--- src/rtl/ahb2apb_ctrl.sv ---
// AHB-to-APB bridge controller: registers the AHB address phase, then runs one
// APB SETUP/ACCESS sequence per transfer with a two-cycle AHB error response.
module ahb2apb_ctrl #(
    parameter int NUM_SLAVES = 2,
    parameter int SEL_LSB    = 12
) (
    input  logic                         HCLK,
    input  logic                         HRESET,
    input  logic                         HSEL,
    input  logic [31:0]                  HADDR,
    input  logic [1:0]                   HTRANS,
    input  logic                         HWRITE,
    input  logic [31:0]                  HWDATA,
    input  logic                         HREADY,
    output logic                         HREADYOUT,
    output logic                         HRESP,
    output logic [31:0]                  HRDATA,
    output logic [31:0]                  PADDR,
    output logic                         PWRITE,
    output logic [31:0]                  PWDATA,
    output logic                         PENABLE,
    output logic [NUM_SLAVES-1:0]        PSEL_slave,
    input  logic [NUM_SLAVES-1:0][31:0]  PRData_slave,
    input  logic                         PREADY,
    input  logic                         PSLVERR
);

    localparam int IDX_W = (NUM_SLAVES > 1) ? $clog2(NUM_SLAVES) : 1;

    typedef enum logic [2:0] {
        ST_IDLE   = 3'd0,
        ST_SETUP  = 3'd1,
        ST_ACCESS = 3'd2,
        ST_ERR1   = 3'd3,
        ST_ERR2   = 3'd4
    } state_t;

    state_t             state_r;
    state_t             state_nxt_s;
    logic [31:0]        paddr_r;
    logic               pwrite_r;
    logic [IDX_W-1:0]   idx_r;
    logic [IDX_W-1:0]   idx_in_s;
    logic               accept_s;
    logic               dec_ok_s;
    logic               take_s;
    logic [NUM_SLAVES-1:0] psel_dec_s;
    logic [31:0]        rdata_sel_s;
    logic               unused_s;

    assign accept_s = HSEL & HTRANS[1] & HREADY;
    assign idx_in_s = HADDR[SEL_LSB +: IDX_W];
    assign dec_ok_s = (32'(idx_in_s) < 32'(NUM_SLAVES));
    assign unused_s = HTRANS[0];

    assign PADDR  = paddr_r;
    assign PWRITE = pwrite_r;
    // The master holds HWDATA while HREADYOUT is low, so no capture register is needed.
    assign PWDATA = HWDATA;

    // Slave select decode and read-data mux from the registered index.
    always_comb begin
        psel_dec_s  = {NUM_SLAVES{1'b0}};
        rdata_sel_s = 32'h0000_0000;
        for (int i = 0; i < NUM_SLAVES; i++) begin
            if (idx_r == IDX_W'(i)) begin
                psel_dec_s[i] = 1'b1;
                rdata_sel_s   = PRData_slave[i];
            end else begin
                psel_dec_s[i] = 1'b0;
            end
        end
    end

    // State register and address-phase capture.
    always_ff @(posedge HCLK) begin
        if (HRESET) begin
            state_r  <= ST_IDLE;
            paddr_r  <= 32'h0000_0000;
            pwrite_r <= 1'b0;
            idx_r    <= {IDX_W{1'b0}};
        end else begin
            state_r <= state_nxt_s;
            if (take_s) begin
                paddr_r  <= HADDR;
                pwrite_r <= HWRITE;
                idx_r    <= idx_in_s;
            end
        end
    end

    // Next-state and bus outputs; outputs are forced idle while reset is asserted.
    always_comb begin
        state_nxt_s = state_r;
        take_s      = 1'b0;
        HREADYOUT   = 1'b1;
        HRESP       = 1'b0;
        HRDATA      = 32'h0000_0000;
        PENABLE     = 1'b0;
        PSEL_slave  = {NUM_SLAVES{1'b0}};
        if (HRESET) begin
            state_nxt_s = ST_IDLE;
        end else begin
            case (state_r)
                ST_IDLE: begin
                    if (accept_s) begin
                        take_s      = 1'b1;
                        state_nxt_s = dec_ok_s ? ST_SETUP : ST_ERR1;
                    end else begin
                        state_nxt_s = ST_IDLE;
                    end
                end
                ST_SETUP: begin
                    HREADYOUT   = 1'b0;
                    PSEL_slave  = psel_dec_s;
                    state_nxt_s = ST_ACCESS;
                end
                ST_ACCESS: begin
                    PSEL_slave = psel_dec_s;
                    PENABLE    = 1'b1;
                    if (!PREADY) begin
                        HREADYOUT   = 1'b0;
                        state_nxt_s = ST_ACCESS;
                    end else if (PSLVERR) begin
                        HREADYOUT   = 1'b0;
                        HRESP       = 1'b1;
                        state_nxt_s = ST_ERR2;
                    end else begin
                        HRDATA = rdata_sel_s;
                        if (accept_s) begin
                            take_s      = 1'b1;
                            state_nxt_s = dec_ok_s ? ST_SETUP : ST_ERR1;
                        end else begin
                            state_nxt_s = ST_IDLE;
                        end
                    end
                end
                ST_ERR1: begin
                    HREADYOUT   = 1'b0;
                    HRESP       = 1'b1;
                    state_nxt_s = ST_ERR2;
                end
                ST_ERR2: begin
                    HRESP = 1'b1;
                    if (accept_s) begin
                        take_s      = 1'b1;
                        state_nxt_s = dec_ok_s ? ST_SETUP : ST_ERR1;
                    end else begin
                        state_nxt_s = ST_IDLE;
                    end
                end
                default: begin
                    state_nxt_s = ST_IDLE;
                end
            endcase
        end
    end

endmodule

--- config.mk ---
export PLATFORM = asap7
export DESIGN_NAME = ahb2apb_ctrl
export DESIGN_NICKNAME = d
export VERILOG_FILES = /design/src/rtl/ahb2apb_ctrl.sv
export SDC_FILE = /design/constraint.sdc
export NUM_CORES = 1
export LEC_CHECK = 0
export BUFFER_PORTS_ARGS = -buffer_cell BUFx2_ASAP7_75t_R
export CORE_AREA = 1 1 11.1 13.2
export CORNER = WC
export DETAILED_ROUTE_END_ITERATION = 16
export DIE_AREA = 0 0 12.1 14.2
export PLACE_DENSITY = 0.77
export REMOVE_ABC_BUFFERS = 1
export SLEW_MARGIN = 30
export SYNTH_ARGS = -nofsm -noshare
export SYNTH_HDL_FRONTEND = slang
export SYNTH_SLANG_ARGS = --single-unit
--- constraint.sdc ---
# times in ps, capacitances in fF
create_clock -name HCLK -period 450 [get_ports HCLK]
set_input_delay 67.5 -clock HCLK [delete_from_list [all_inputs] [get_ports HCLK]]
set_output_delay 67.5 -clock HCLK [all_outputs]
set_load 0.5 [all_outputs]
==> out/qor.yml, run 1 <==
cts:
  cts_made_buffers: 5
  h-tree-depth: 2
  clk_pin_slew_worst_paths_ps: 33
  cts_tree: "built"
  cts_sinks: 36
  ctsHoldBuffers: 0
  clk_latency_ps: 78
  root_buffer: "BUFx4"
  cts_buffer_depth: 2
grt:
  grt_pass1_vias: 3231
  grt_pass1_wl_mm: 1.70
  track_usage: 0.0781
  grt-ovfl-total: 0
  grt_max_degree: 35
power:
  p_seq_frac: 0.476
  combinationalPowerShare: 0.247
  max-vdd-ir-drop_mv: 1.23
  p_leak_nw: 785
  p_total_mw: 0.165
  swShare: 0.235
  clkPwrFrac: 0.277
  intPower_mw: 0.126
  powerDensity_nw_per_um2: 3390
  power_switching_mw: 0.0389
placed_design:
  hpwl_um: 892
  place.gp.congestion: 0.545
  port_buffers: 173
  post-place-ws_ps: 24.8
sta:
  fin_crit_ps: 446
  slew_headroom: 0.547
  tightest_slew_ps: 145
  fmax_ghz: 2.24
  setup_viol: 0
  hold_viol: 0
  finalWorstSetupSlack_ps: 3.67
  tns_ps: 0
  finalCritPeriodShare: 0.992
  finClkSkew_ps: 3.79
  drv_slew: 0
  rsz0062_at_grt: "true"
critical_path:
  critPathCapture: "HRDATA[10]"
  cp.required_ps: 383
  arrival_ps: 379
  crit_start: "state_r[0]"
  reg2reg_slack_ps: 28
  reg2reg_depth: 7
  reg2reg_to: "PADDR[24]"
  endpoint_kind: "output pin"
  critical_path_class: "reg2out"
  r2r-start: "state_r[2]"
  setup.worst_path.start_class: "flip-flop"
  worstPathMaxFanout: 16
routing:
  finalWirelength_mm: 1.16
  first_pass_iters: 2
  wl_per_cell_um: 2.13
  viasPerCell: 6.11
  drt_iter0_markers: 76
  ant_nets: 0
  drc: 0
  via_count: 3335
final_layout:
  seqCellArea_um2: 10.5
  final.fill_count: 570
  antenna_cells: 0
  multi_input_area_um2: 17.8
  area_delta_synth_final_pct: 25.6
  fin_util: 0.409
  layout-drive-gt1-share: 0.675
  final_nets: 595
synthesis:
  async_flop_share: 0
  netlist_top_cells_area: "DFFHQNx1 27%, AND2x2 15%, AO21x1 15%, BUFx6f 13%, OA211x2 9.9%"
  yosys-top-cells-count: "66 x AND2x2, 66 x AO21x1, 52 x BUFx2"
  syn_area_per_cell_um2: 0.113
  synth_cell_types: 18
  yosysSeqAreaShare: 0.270
  syn_inst: 345
  ys_warn_count: 1
  yosys.area.top_type: "DFFHQNx1"
  syn_area_um2: 38.9
  ys_ff_latch: 36
  synth_flop_cell: "DFFHQNx1"
  synth.top_cell.area_share: 0.270
flow_run:
  drv_cap: 0
floorplan:
  pin_count: 239
  rows: 44
  die_h_um: 14.2
  start_util: 0.326
  fp.dieW_um: 12.1
  coreArea_um2: 119
  die_area_um2: 172
worst_hold_path:
  hp-class: "in2reg"
status:
  status: "finished, final reports clean"
worst min-delay path by stage:
stage / start / to / slack (ps) / cells past startpoint
2_1_floorplan: HADDR[0] / PADDR[0] / 98 / 1
3_3_place_gp: HADDR[3] / PADDR[3] / 123 / 2
3_5_place_dp: HADDR[22] / PADDR[22] / 124 / 2
4_1_cts: HADDR[29] / PADDR[29] / 33 / 2
5_1_grt: HADDR[2] / PADDR[2] / 29 / 2
6_report: HADDR[29] / PADDR[29] / 35 / 2
power by group through the flow:
stage          Combinational, mW  Clock (mW)  Sequential [mW]
2_1_floorplan             0.0204           0           0.0820
3_3_place_gp              0.0386           0           0.0818
3_5_place_dp              0.0391           0           0.0818
4_1_cts                   0.0399      0.0469           0.0787
5_1_grt                   0.0429      0.0494           0.0788
6_report                  0.0409      0.0458           0.0788
critical path, cell delays in order (launching register included):
cell	delay, ps
DFFHQNx1	100
BUFx3	40
AND5x2	59
BUFx6f	42
AND2x2	32
BUFx2	26
what timing repair did:
item                       in CTS  in global routing
gates cloned                    2                  0
setup buffers                   5                  4
pin swaps                       1                  1
resized for setup              12                 29
setup endpoints to repair      34                 34
hold endpoints to repair        0                  0
logic make-up after synthesis:
family	count (synthesis)	synth area share
AOI/OAI and AO/OA	102	0.256
DFF	36	0.270
buffers and inverters	128	0.289
and+or+nand+nor	78	0.180
xor gates and xnor gates	1	0.00413
sequential cells by signal, summed over array words and instances (netlist names):
name and cells:
state_r 3, PADDR 32, PWRITE 1
through the flow:
| step | hold WS, ps | instances | instance area (µm²) |
|---|---|---|---|
| after CTS | 33.3 | 542 | 47.3 |
| after detailed placement | 124 | 528 | 45.7 |
| after global placement | 123 | 528 | 45.7 |
| final | 34.8 | 546 | 48.8 |
| after floorplan | 98.1 | 256 | 29.3 |
| after global routing | 29.0 | 546 | 48.8 |
layer usage:
layer  routed length (µm)  vias to the layer above  track usage
M1                      -                     1281            -
M2                    420                     1642        0.164
M3                    427                      297        0.122
M4                    209                       75       0.0630
M5                     54                       34       0.0195
M6                     50                        6       0.0321
M7                      0                        -            0
cells in the final DEF, fill, tap and decap left out:
master,Yosys,layout
AND4x2,1,1
AND5x2,0,1
DFFHQNx1,36,36
BUFx5,0,1
INVx1,39,38
OA211x2,33,33
INVx2,0,1
BUFx6f,34,15
OR3x1,2,2
AND2x4,1,10
BUFx3,0,4
OA21x2,1,1
NAND2x2,1,1
AND2x2,66,57
BUFx4,0,5
OAI21x1,1,1
BUFx2,52,174
AO32x2,0,1
BUFx4f,0,3
AND3x1,6,6
AO21x1,66,66
XOR2x2,1,1
area by class of cell:
class / count / share of cell area
Tap cell: 88 / 0.0526
Timing Repair Buffer: 195 / 0.317
Multi-Input combinational cell: 181 / 0.365
Clock buffer: 7 / 0.0152
Inverter: 39 / 0.0352
Sequential cell: 36 / 0.215
Power figures use the tool's default switching activity.
==> run 2: changes to the inputs <==
CORE_AREA = 1 1 9.9 11.9   (was 1 1 11.1 13.2)
DIE_AREA = 0 0 10.9 12.9   (was 0 0 12.1 14.2)
PLACE_DENSITY = 0.91   (was 0.77)
==> out/qor.yml, run 2 (same netlist as run 1, synthesis figures left out) <==
sta:
  drv_slew: 0  # unchanged
  tightest_slew_ps: 183  # +37.7 ps
  fin_crit_ps: 454  # +7.82 ps
  fmax_ghz: 2.20  # -1.7%
  rsz0062_at_grt: "true"
  finClkSkew_ps: 3.10  # -0.695 ps
  finalCritPeriodShare: 1.01  # +0.0174
  hold_viol: 0  # unchanged
  slew_headroom: 0.430  # -0.118
  setup_viol: 13  # +13
  finalWorstSetupSlack_ps: -4.15  # -7.82 ps
critical_path:
  worstPathMaxFanout: 8  # -8
  cp_slowest_cell: "DFFHQNx1"
  worstPathCellList: "BUFx3 -> AND5x2 -> BUFx4f -> AND2x2 -> BUFx2"
  endpoint_kind: "output pin"
  max_stage_delay_ps: 95  # -5 ps
  critical_path_class: "reg2out"
  arrival_ps: 387  # +8 ps
  reg2reg_slack_ps: 15  # -13 ps
  cp.required_ps: 383  # about the same
  setup.worst_path.start_class: "flip-flop"
placed_design:
  post-place-ws_ps: 23.0  # -1.81 ps
  hpwl_um: 882  # -1.1%
  port_buffers: 173  # unchanged
  place.gp.congestion: 0.531  # -2.5%
final_layout:
  final_common_cell: "BUFx2"
  layout-drive-gt1-share: 0.673  # -0.00215
  largest_register_ffs: 32  # unchanged
  seqCellArea_um2: 10.5  # unchanged
  multi_input_area_um2: 17.9  # +0.33%
  final_nets: 592  # -0.50%
  fin_util: 0.507  # +0.0975
  antenna_cells: 0  # unchanged
  final.fill_count: 452  # -21%
  layout_common_cells: "171 x BUFx2, 66 x AO21x1, 56 x AND2x2, 38 x INVx1, 36 x DFFHQNx1"
  area_delta_synth_final_pct: 24.7
grt:
  grt_max_degree: 36  # +2.9%
  grt_pass1_wl_mm: 1.64  # -3.1%
  grt_pass1_vias: 3121  # -3.4%
  track_usage: 0.0920  # +0.0139
  grt-ovfl-total: 0  # unchanged
cts:
  clk_pin_slew_worst_paths_ps: 32  # about the same
  root_buffer: "BUFx4"
  clk_latency_ps: 78  # about the same
  cts_buffer_depth: 2  # unchanged
  h-tree-depth: 2  # unchanged
  ctsHoldBuffers: 0  # unchanged
  cts_tree: "built"
  cts_sinks: 36  # unchanged
  cts_made_buffers: 5  # unchanged
routing:
  viasPerCell: 6.26  # +2.5%
  finalWirelength_mm: 1.17  # +0.52%
  ant_nets: 0  # unchanged
  drc: 0  # unchanged
  first_pass_iters: 3  # +1
  drt_iter0_markers: 98  # +29%
  wl_per_cell_um: 2.18  # +2.6%
  via_count: 3350  # +0.45%
status:
  status: "finished with violations"
  violations: "negative setup slack"
floorplan:
  die_area_um2: 141  # -18%
  coreArea_um2: 95.6  # -20%
  start_util: 0.406  # +0.0806
  rows: 40  # -9.1%
  die_h_um: 12.9  # -9.2%
  pin_count: 239  # unchanged
  fp.dieW_um: 10.9  # -9.9%
power:
  p_total_mw: 0.167  # +1.0%
  p_leak_nw: 788  # +0.44%
  powerDensity_nw_per_um2: 3450  # +1.8%
  max-vdd-ir-drop_mv: 1.39  # +13%
flow_run:
  drv_cap: 0  # unchanged
worst_hold_path:
  hp-class: "in2reg"
run 2: cell types whose count changed in the layout (fill, tap and decap cells not counted), sizes merged:
cell	delta
BUF	-3
run 2: worst max-delay path, delay by kind of cell, from the launching register on:
family	cells	cell delay, ps
simple gates	2	106
flops	1	95
buf+inv	3	106
run 2: report_power, final:
group / leakage (nW) / switching (mW) / internal (mW)
combinational: 682 / 0.0146 / 0.0253
clock: 13.4 / 0.0232 / 0.0246
sequential: 93.0 / 0.000752 / 0.0779
total: 788 / 0.0385 / 0.128
run 2: per-stage QoR:
stage | hold WS, ps | instances | setup TNS [ps] | instance area (µm²)
2_1_floorplan | 98.1 | 256 | -4265 | 29.3
3_5_place_dp | 124 | 518 | 0 | 45.1
3_3_place_gp | 123 | 518 | 0 | 45.1
4_1_cts | 33.2 | 528 | -61.8 | 46.2
6_report | 35.6 | 535 | -23.5 | 48.4
5_1_grt | 29.5 | 535 | -308 | 48.4
run 2: cell type report:
cell class | instances | area share
clock buffers | 7 | 0.0163
inverters | 39 | 0.0355
multi-input cells | 181 | 0.369
flip-flops and latches | 36 | 0.217
well taps | 80 | 0.0481
repair buffers | 192 | 0.314
run 2: timing repair:
action,CTS,global route
endpoints found under the setup margin,33,34
gates resized for setup,5,41
setup buffers,3,4
gates cloned,0,3
pin swaps,0,10
run 2: final timing paths:
check / cells after the start / startpoint / to
max reg2reg: 6 / state_r[0] / PADDR[19]
min: 2 / HADDR[22] / PADDR[22]
min reg2reg: 2 / state_r[1] / state_r[2]
max: 5 / state_r[0] / HRDATA[2]
run 2: per-layer routing:
layer  share of wire  routed length [µm]  GRT usage
M3              0.38                 444      0.149
M5             0.057                  66     0.0301
M6             0.034                  40     0.0352
M4              0.18                 216     0.0776
M2              0.34                 399      0.181
M7                 0                   0          0
==> run 3: changes to the inputs <==
ABC_AREA = 1   (was unset)
CORE_AREA = 1 1 10.5 12.6   (was 1 1 9.9 11.9)
DIE_AREA = 0 0 11.5 13.6   (was 0 0 10.9 12.9)
PLACE_DENSITY = 0.88   (was 0.91)
clock period = 410 ps   (was 450 ps; I/O delays follow)
==> out/qor.yml, run 3 <==
synthesis:
  ys_ff_latch: 36  # unchanged
  syn_area_per_cell_um2: 0.124  # +9.7%
  yosysSeqAreaShare: 0.257  # -0.0136
  synth_cell_types: 22  # +4
  yosys.area.top_type: "DFFHQNx1"
  syn_inst: 331  # -4.1%
  yosys-top-cells-count: "49 x BUFx2, 36 x DFFHQNx1"
  syn_area_um2: 40.9  # +5.3%
  netlist_top_cells_area: "DFFHQNx1 26%, NAND3x1 13%, AO22x1 10%, AOI21x1 9.7%, OAI21x1 9.7%"
  synth.top_cell.area_share: 0.257  # -0.0136
  synth_most_common_cell: "BUFx2"
  async_flop_share: 0  # unchanged
  synth_flop_cell: "DFFHQNx1"
  ys_warn_count: 1  # unchanged
floorplan:
  fp.dieW_um: 11.5  # +5.5%
  start_util: 0.382  # -0.0245
  pin_count: 239  # unchanged
  coreArea_um2: 107  # +12%
  rows: 42  # +5.0%
  die_h_um: 13.6  # +5.4%
  die_area_um2: 156  # +11%
power:
  power_switching_mw: 0.0498  # +29%
  powerDensity_nw_per_um2: 3230  # -6.4%
  p_leak_nw: 801  # +1.6%
  max-vdd-ir-drop_mv: 1.58  # +13%
  clkPwrFrac: 0.292  # +0.006
  intPower_mw: 0.131  # +2.1%
  combinationalPowerShare: 0.240  # -0.003
  swShare: 0.275  # +0.0444
  p_seq_frac: 0.468  # -0.003
cts:
  root_buffer: "BUFx4"
  clk_pin_slew_worst_paths_ps: 35  # +3 ps
  cts_buffer_depth: 2  # unchanged
  h-tree-depth: 2  # unchanged
  cts_made_buffers: 5  # unchanged
  clk_latency_ps: 78  # about the same
  cts_sinks: 36  # unchanged
  cts_tree: "built"
critical_path:
  r2r-start: "state_r[1]"
  cp_slowest_cell: "DFFHQNx1"
  crit_family: "buffers and inverters"
  path_buf_inv: 3  # unchanged
  setup.worst_path.start_class: "flip-flop"
  cp.required_ps: 349  # -34 ps
  reg2reg_slack_ps: 9  # -6 ps
  reg2reg_depth: 10  # +4
  critical_path_class: "reg2out"
  endpoint_kind: "output pin"
  worstPathCellList: "INVx2 -> NOR2x2 -> BUFx6f -> AO22x1 -> AND3x1 -> BUFx2"
  worstPathMaxFanout: 16  # +8
  max_stage_delay_ps: 94  # about the same
  reg2reg_to: "PADDR[26]"
  arrival_ps: 367  # -19 ps
placed_design:
  placed_area_um2: 52.6  # +17%
  hpwl_um: 942  # +6.8%
  place_inst: 543  # +4.8%
  place.gp.congestion: 0.540  # +1.7%
  post-place-ws_ps: 34.2  # +11.2 ps
  port_buffers: 173  # unchanged
sta:
  tightest_slew_ps: 168  # -14.7 ps
  finalWorstSetupSlack_ps: -19.0  # -14.8 ps
  setup_viol: 35  # +22
  finClkSkew_ps: 2.57  # -0.528 ps
  fmax_ghz: 2.33
  rsz0062_at_grt: "true"
  fin_crit_ps: 429
  tns_ps: -445  # -422 ps
  finalCritPeriodShare: 1.05
  drv_slew: 0  # unchanged
  slew_headroom: 0.476  # +0.0459
  hold_viol: 0  # unchanged
routing:
  ant_nets: 0  # unchanged
  finalWirelength_mm: 1.24  # +6.1%
  wl_per_cell_um: 2.17  # -0.43%
  via_count: 3729  # +11%
  first_pass_iters: 3  # unchanged
  wl_m2_um: 439  # +10%
  viasPerCell: 6.54  # +4.5%
  drc: 0  # unchanged
  wl_m3_um: 499  # +12%
  drt_iter0_markers: 41  # -58%
  wl_m4_um: 200  # -7.4%
final_layout:
  fin_cells: 570  # +6.5%
  layout_common_cells: "161 x BUFx2, 37 x BUFx3, 36 x DFFHQNx1"
  fin_util: 0.524  # +0.0171
  area_delta_synth_final_pct: 37.2
  layout-drive-gt1-share: 0.543  # -0.129
  finalInstanceArea_um2: 56.1  # +16%
  final_common_cell: "BUFx2"
  final_nets: 622  # +5.1%
  antenna_cells: 0  # unchanged
  largest_register_ffs: 32  # unchanged
status:
  status: "finished with violations"
  violations: "negative setup slack"
grt:
  grt_max_degree: 35  # -2.8%
  grt-ovfl-total: 0  # unchanged
  grt_pass1_wl_mm: 1.88  # +14%
  track_usage: 0.0953  # +0.00335
  grt_pass1_vias: 3596  # +15%
worst_hold_path:
  hold_depth: 2  # unchanged
  min_from: "HRESET"
  whs_endpoint: "PADDR[8]"
  hp-class: "in2reg"
flow_run:
  drv_cap: 0  # unchanged
## run 3: metrics by stage
| stage | power (mW) | hold slack (ps) |
|---|---|---|
| 2_1_floorplan | 0.106 | 52.8 |
| 3_5_place_dp | 0.129 | 92.2 |
| 4_1_cts | 0.182 | 11.1 |
| 6_report | 0.181 | 11.6 |
| 5_1_grt | 0.187 | 10.6 |
| 3_3_place_gp | 0.128 | 91.7 |
## run 3: metal layers
layer | vias up | global-route usage | part of all wire
M7 | - | 0 | 0.00081
M2 | 1884 | 0.202 | 0.35
M6 | 14 | 0.0210 | 0.023
M4 | 93 | 0.0591 | 0.16
M1 | 1402 | - | -
M5 | 32 | 0.0244 | 0.054
M3 | 304 | 0.172 | 0.40
## run 3: worst max path at each step
stage	start	end	slack (ps)	cells after the start
3_5_place_dp	HRESET	HRDATA[22]	34	6
3_3_place_gp	HRESET	HRDATA[22]	37	6
2_1_floorplan	PREADY	HREADYOUT	-180	5
6_report	PADDR[12]	HRDATA[7]	-19	6
4_1_cts	state_r[1]	PSEL_slave[1]	-17	6
5_1_grt	PADDR[12]	HRDATA[4]	-33	6
## run 3: area by class of cell
cell class,instances,area (µm²)
clock inverter,1,0.0729
fill,549,51.0
timing repair buffer,211,17.0
clock buffer,7,0.744
tap,84,2.45
inverter,41,2.32
multi-input combinational,190,23.1
sequential,36,10.5
## run 3: timing repair
action,in CTS,in global routing
pin swaps,6,9
setup endpoints to repair,36,37
cloned,3,0
setup buffers,13,3
gates resized for setup,43,2
hold buffers,0,0
## run 3: worst reg2reg max path, stage by stage (launching register included)
cell,delay (ps)
DFFHQNx1,90
BUFx3,44
INVx3,19
NAND3x2,19
OAI21x1,25
BUFx2,31
BUFx2,25
BUFx3,35
BUFx6f,48
NAND3x1,24
AOI21x1,21
## run 3: logic make-up (layout without fill, tap and decap cells)
kind of cell           after synthesis  in the layout  share of synthesized area
buffers and inverters              105            260                      0.186
AOI/OAI and AO/OA                  103            103                      0.304
and+or+nand+nor                     87             87                      0.253
DFF                                 36             36                      0.257
## run 3: power by group through the flow
stage	logic, mW	clock network (mW)	registers (mW)
after global routing	0.0456	0.0562	0.0848
after CTS	0.0433	0.0539	0.0848
final	0.0435	0.0529	0.0848
after detailed placement	0.0404	0	0.0882
after global placement	0.0398	0	0.0882
after floorplan	0.0175	0	0.0881
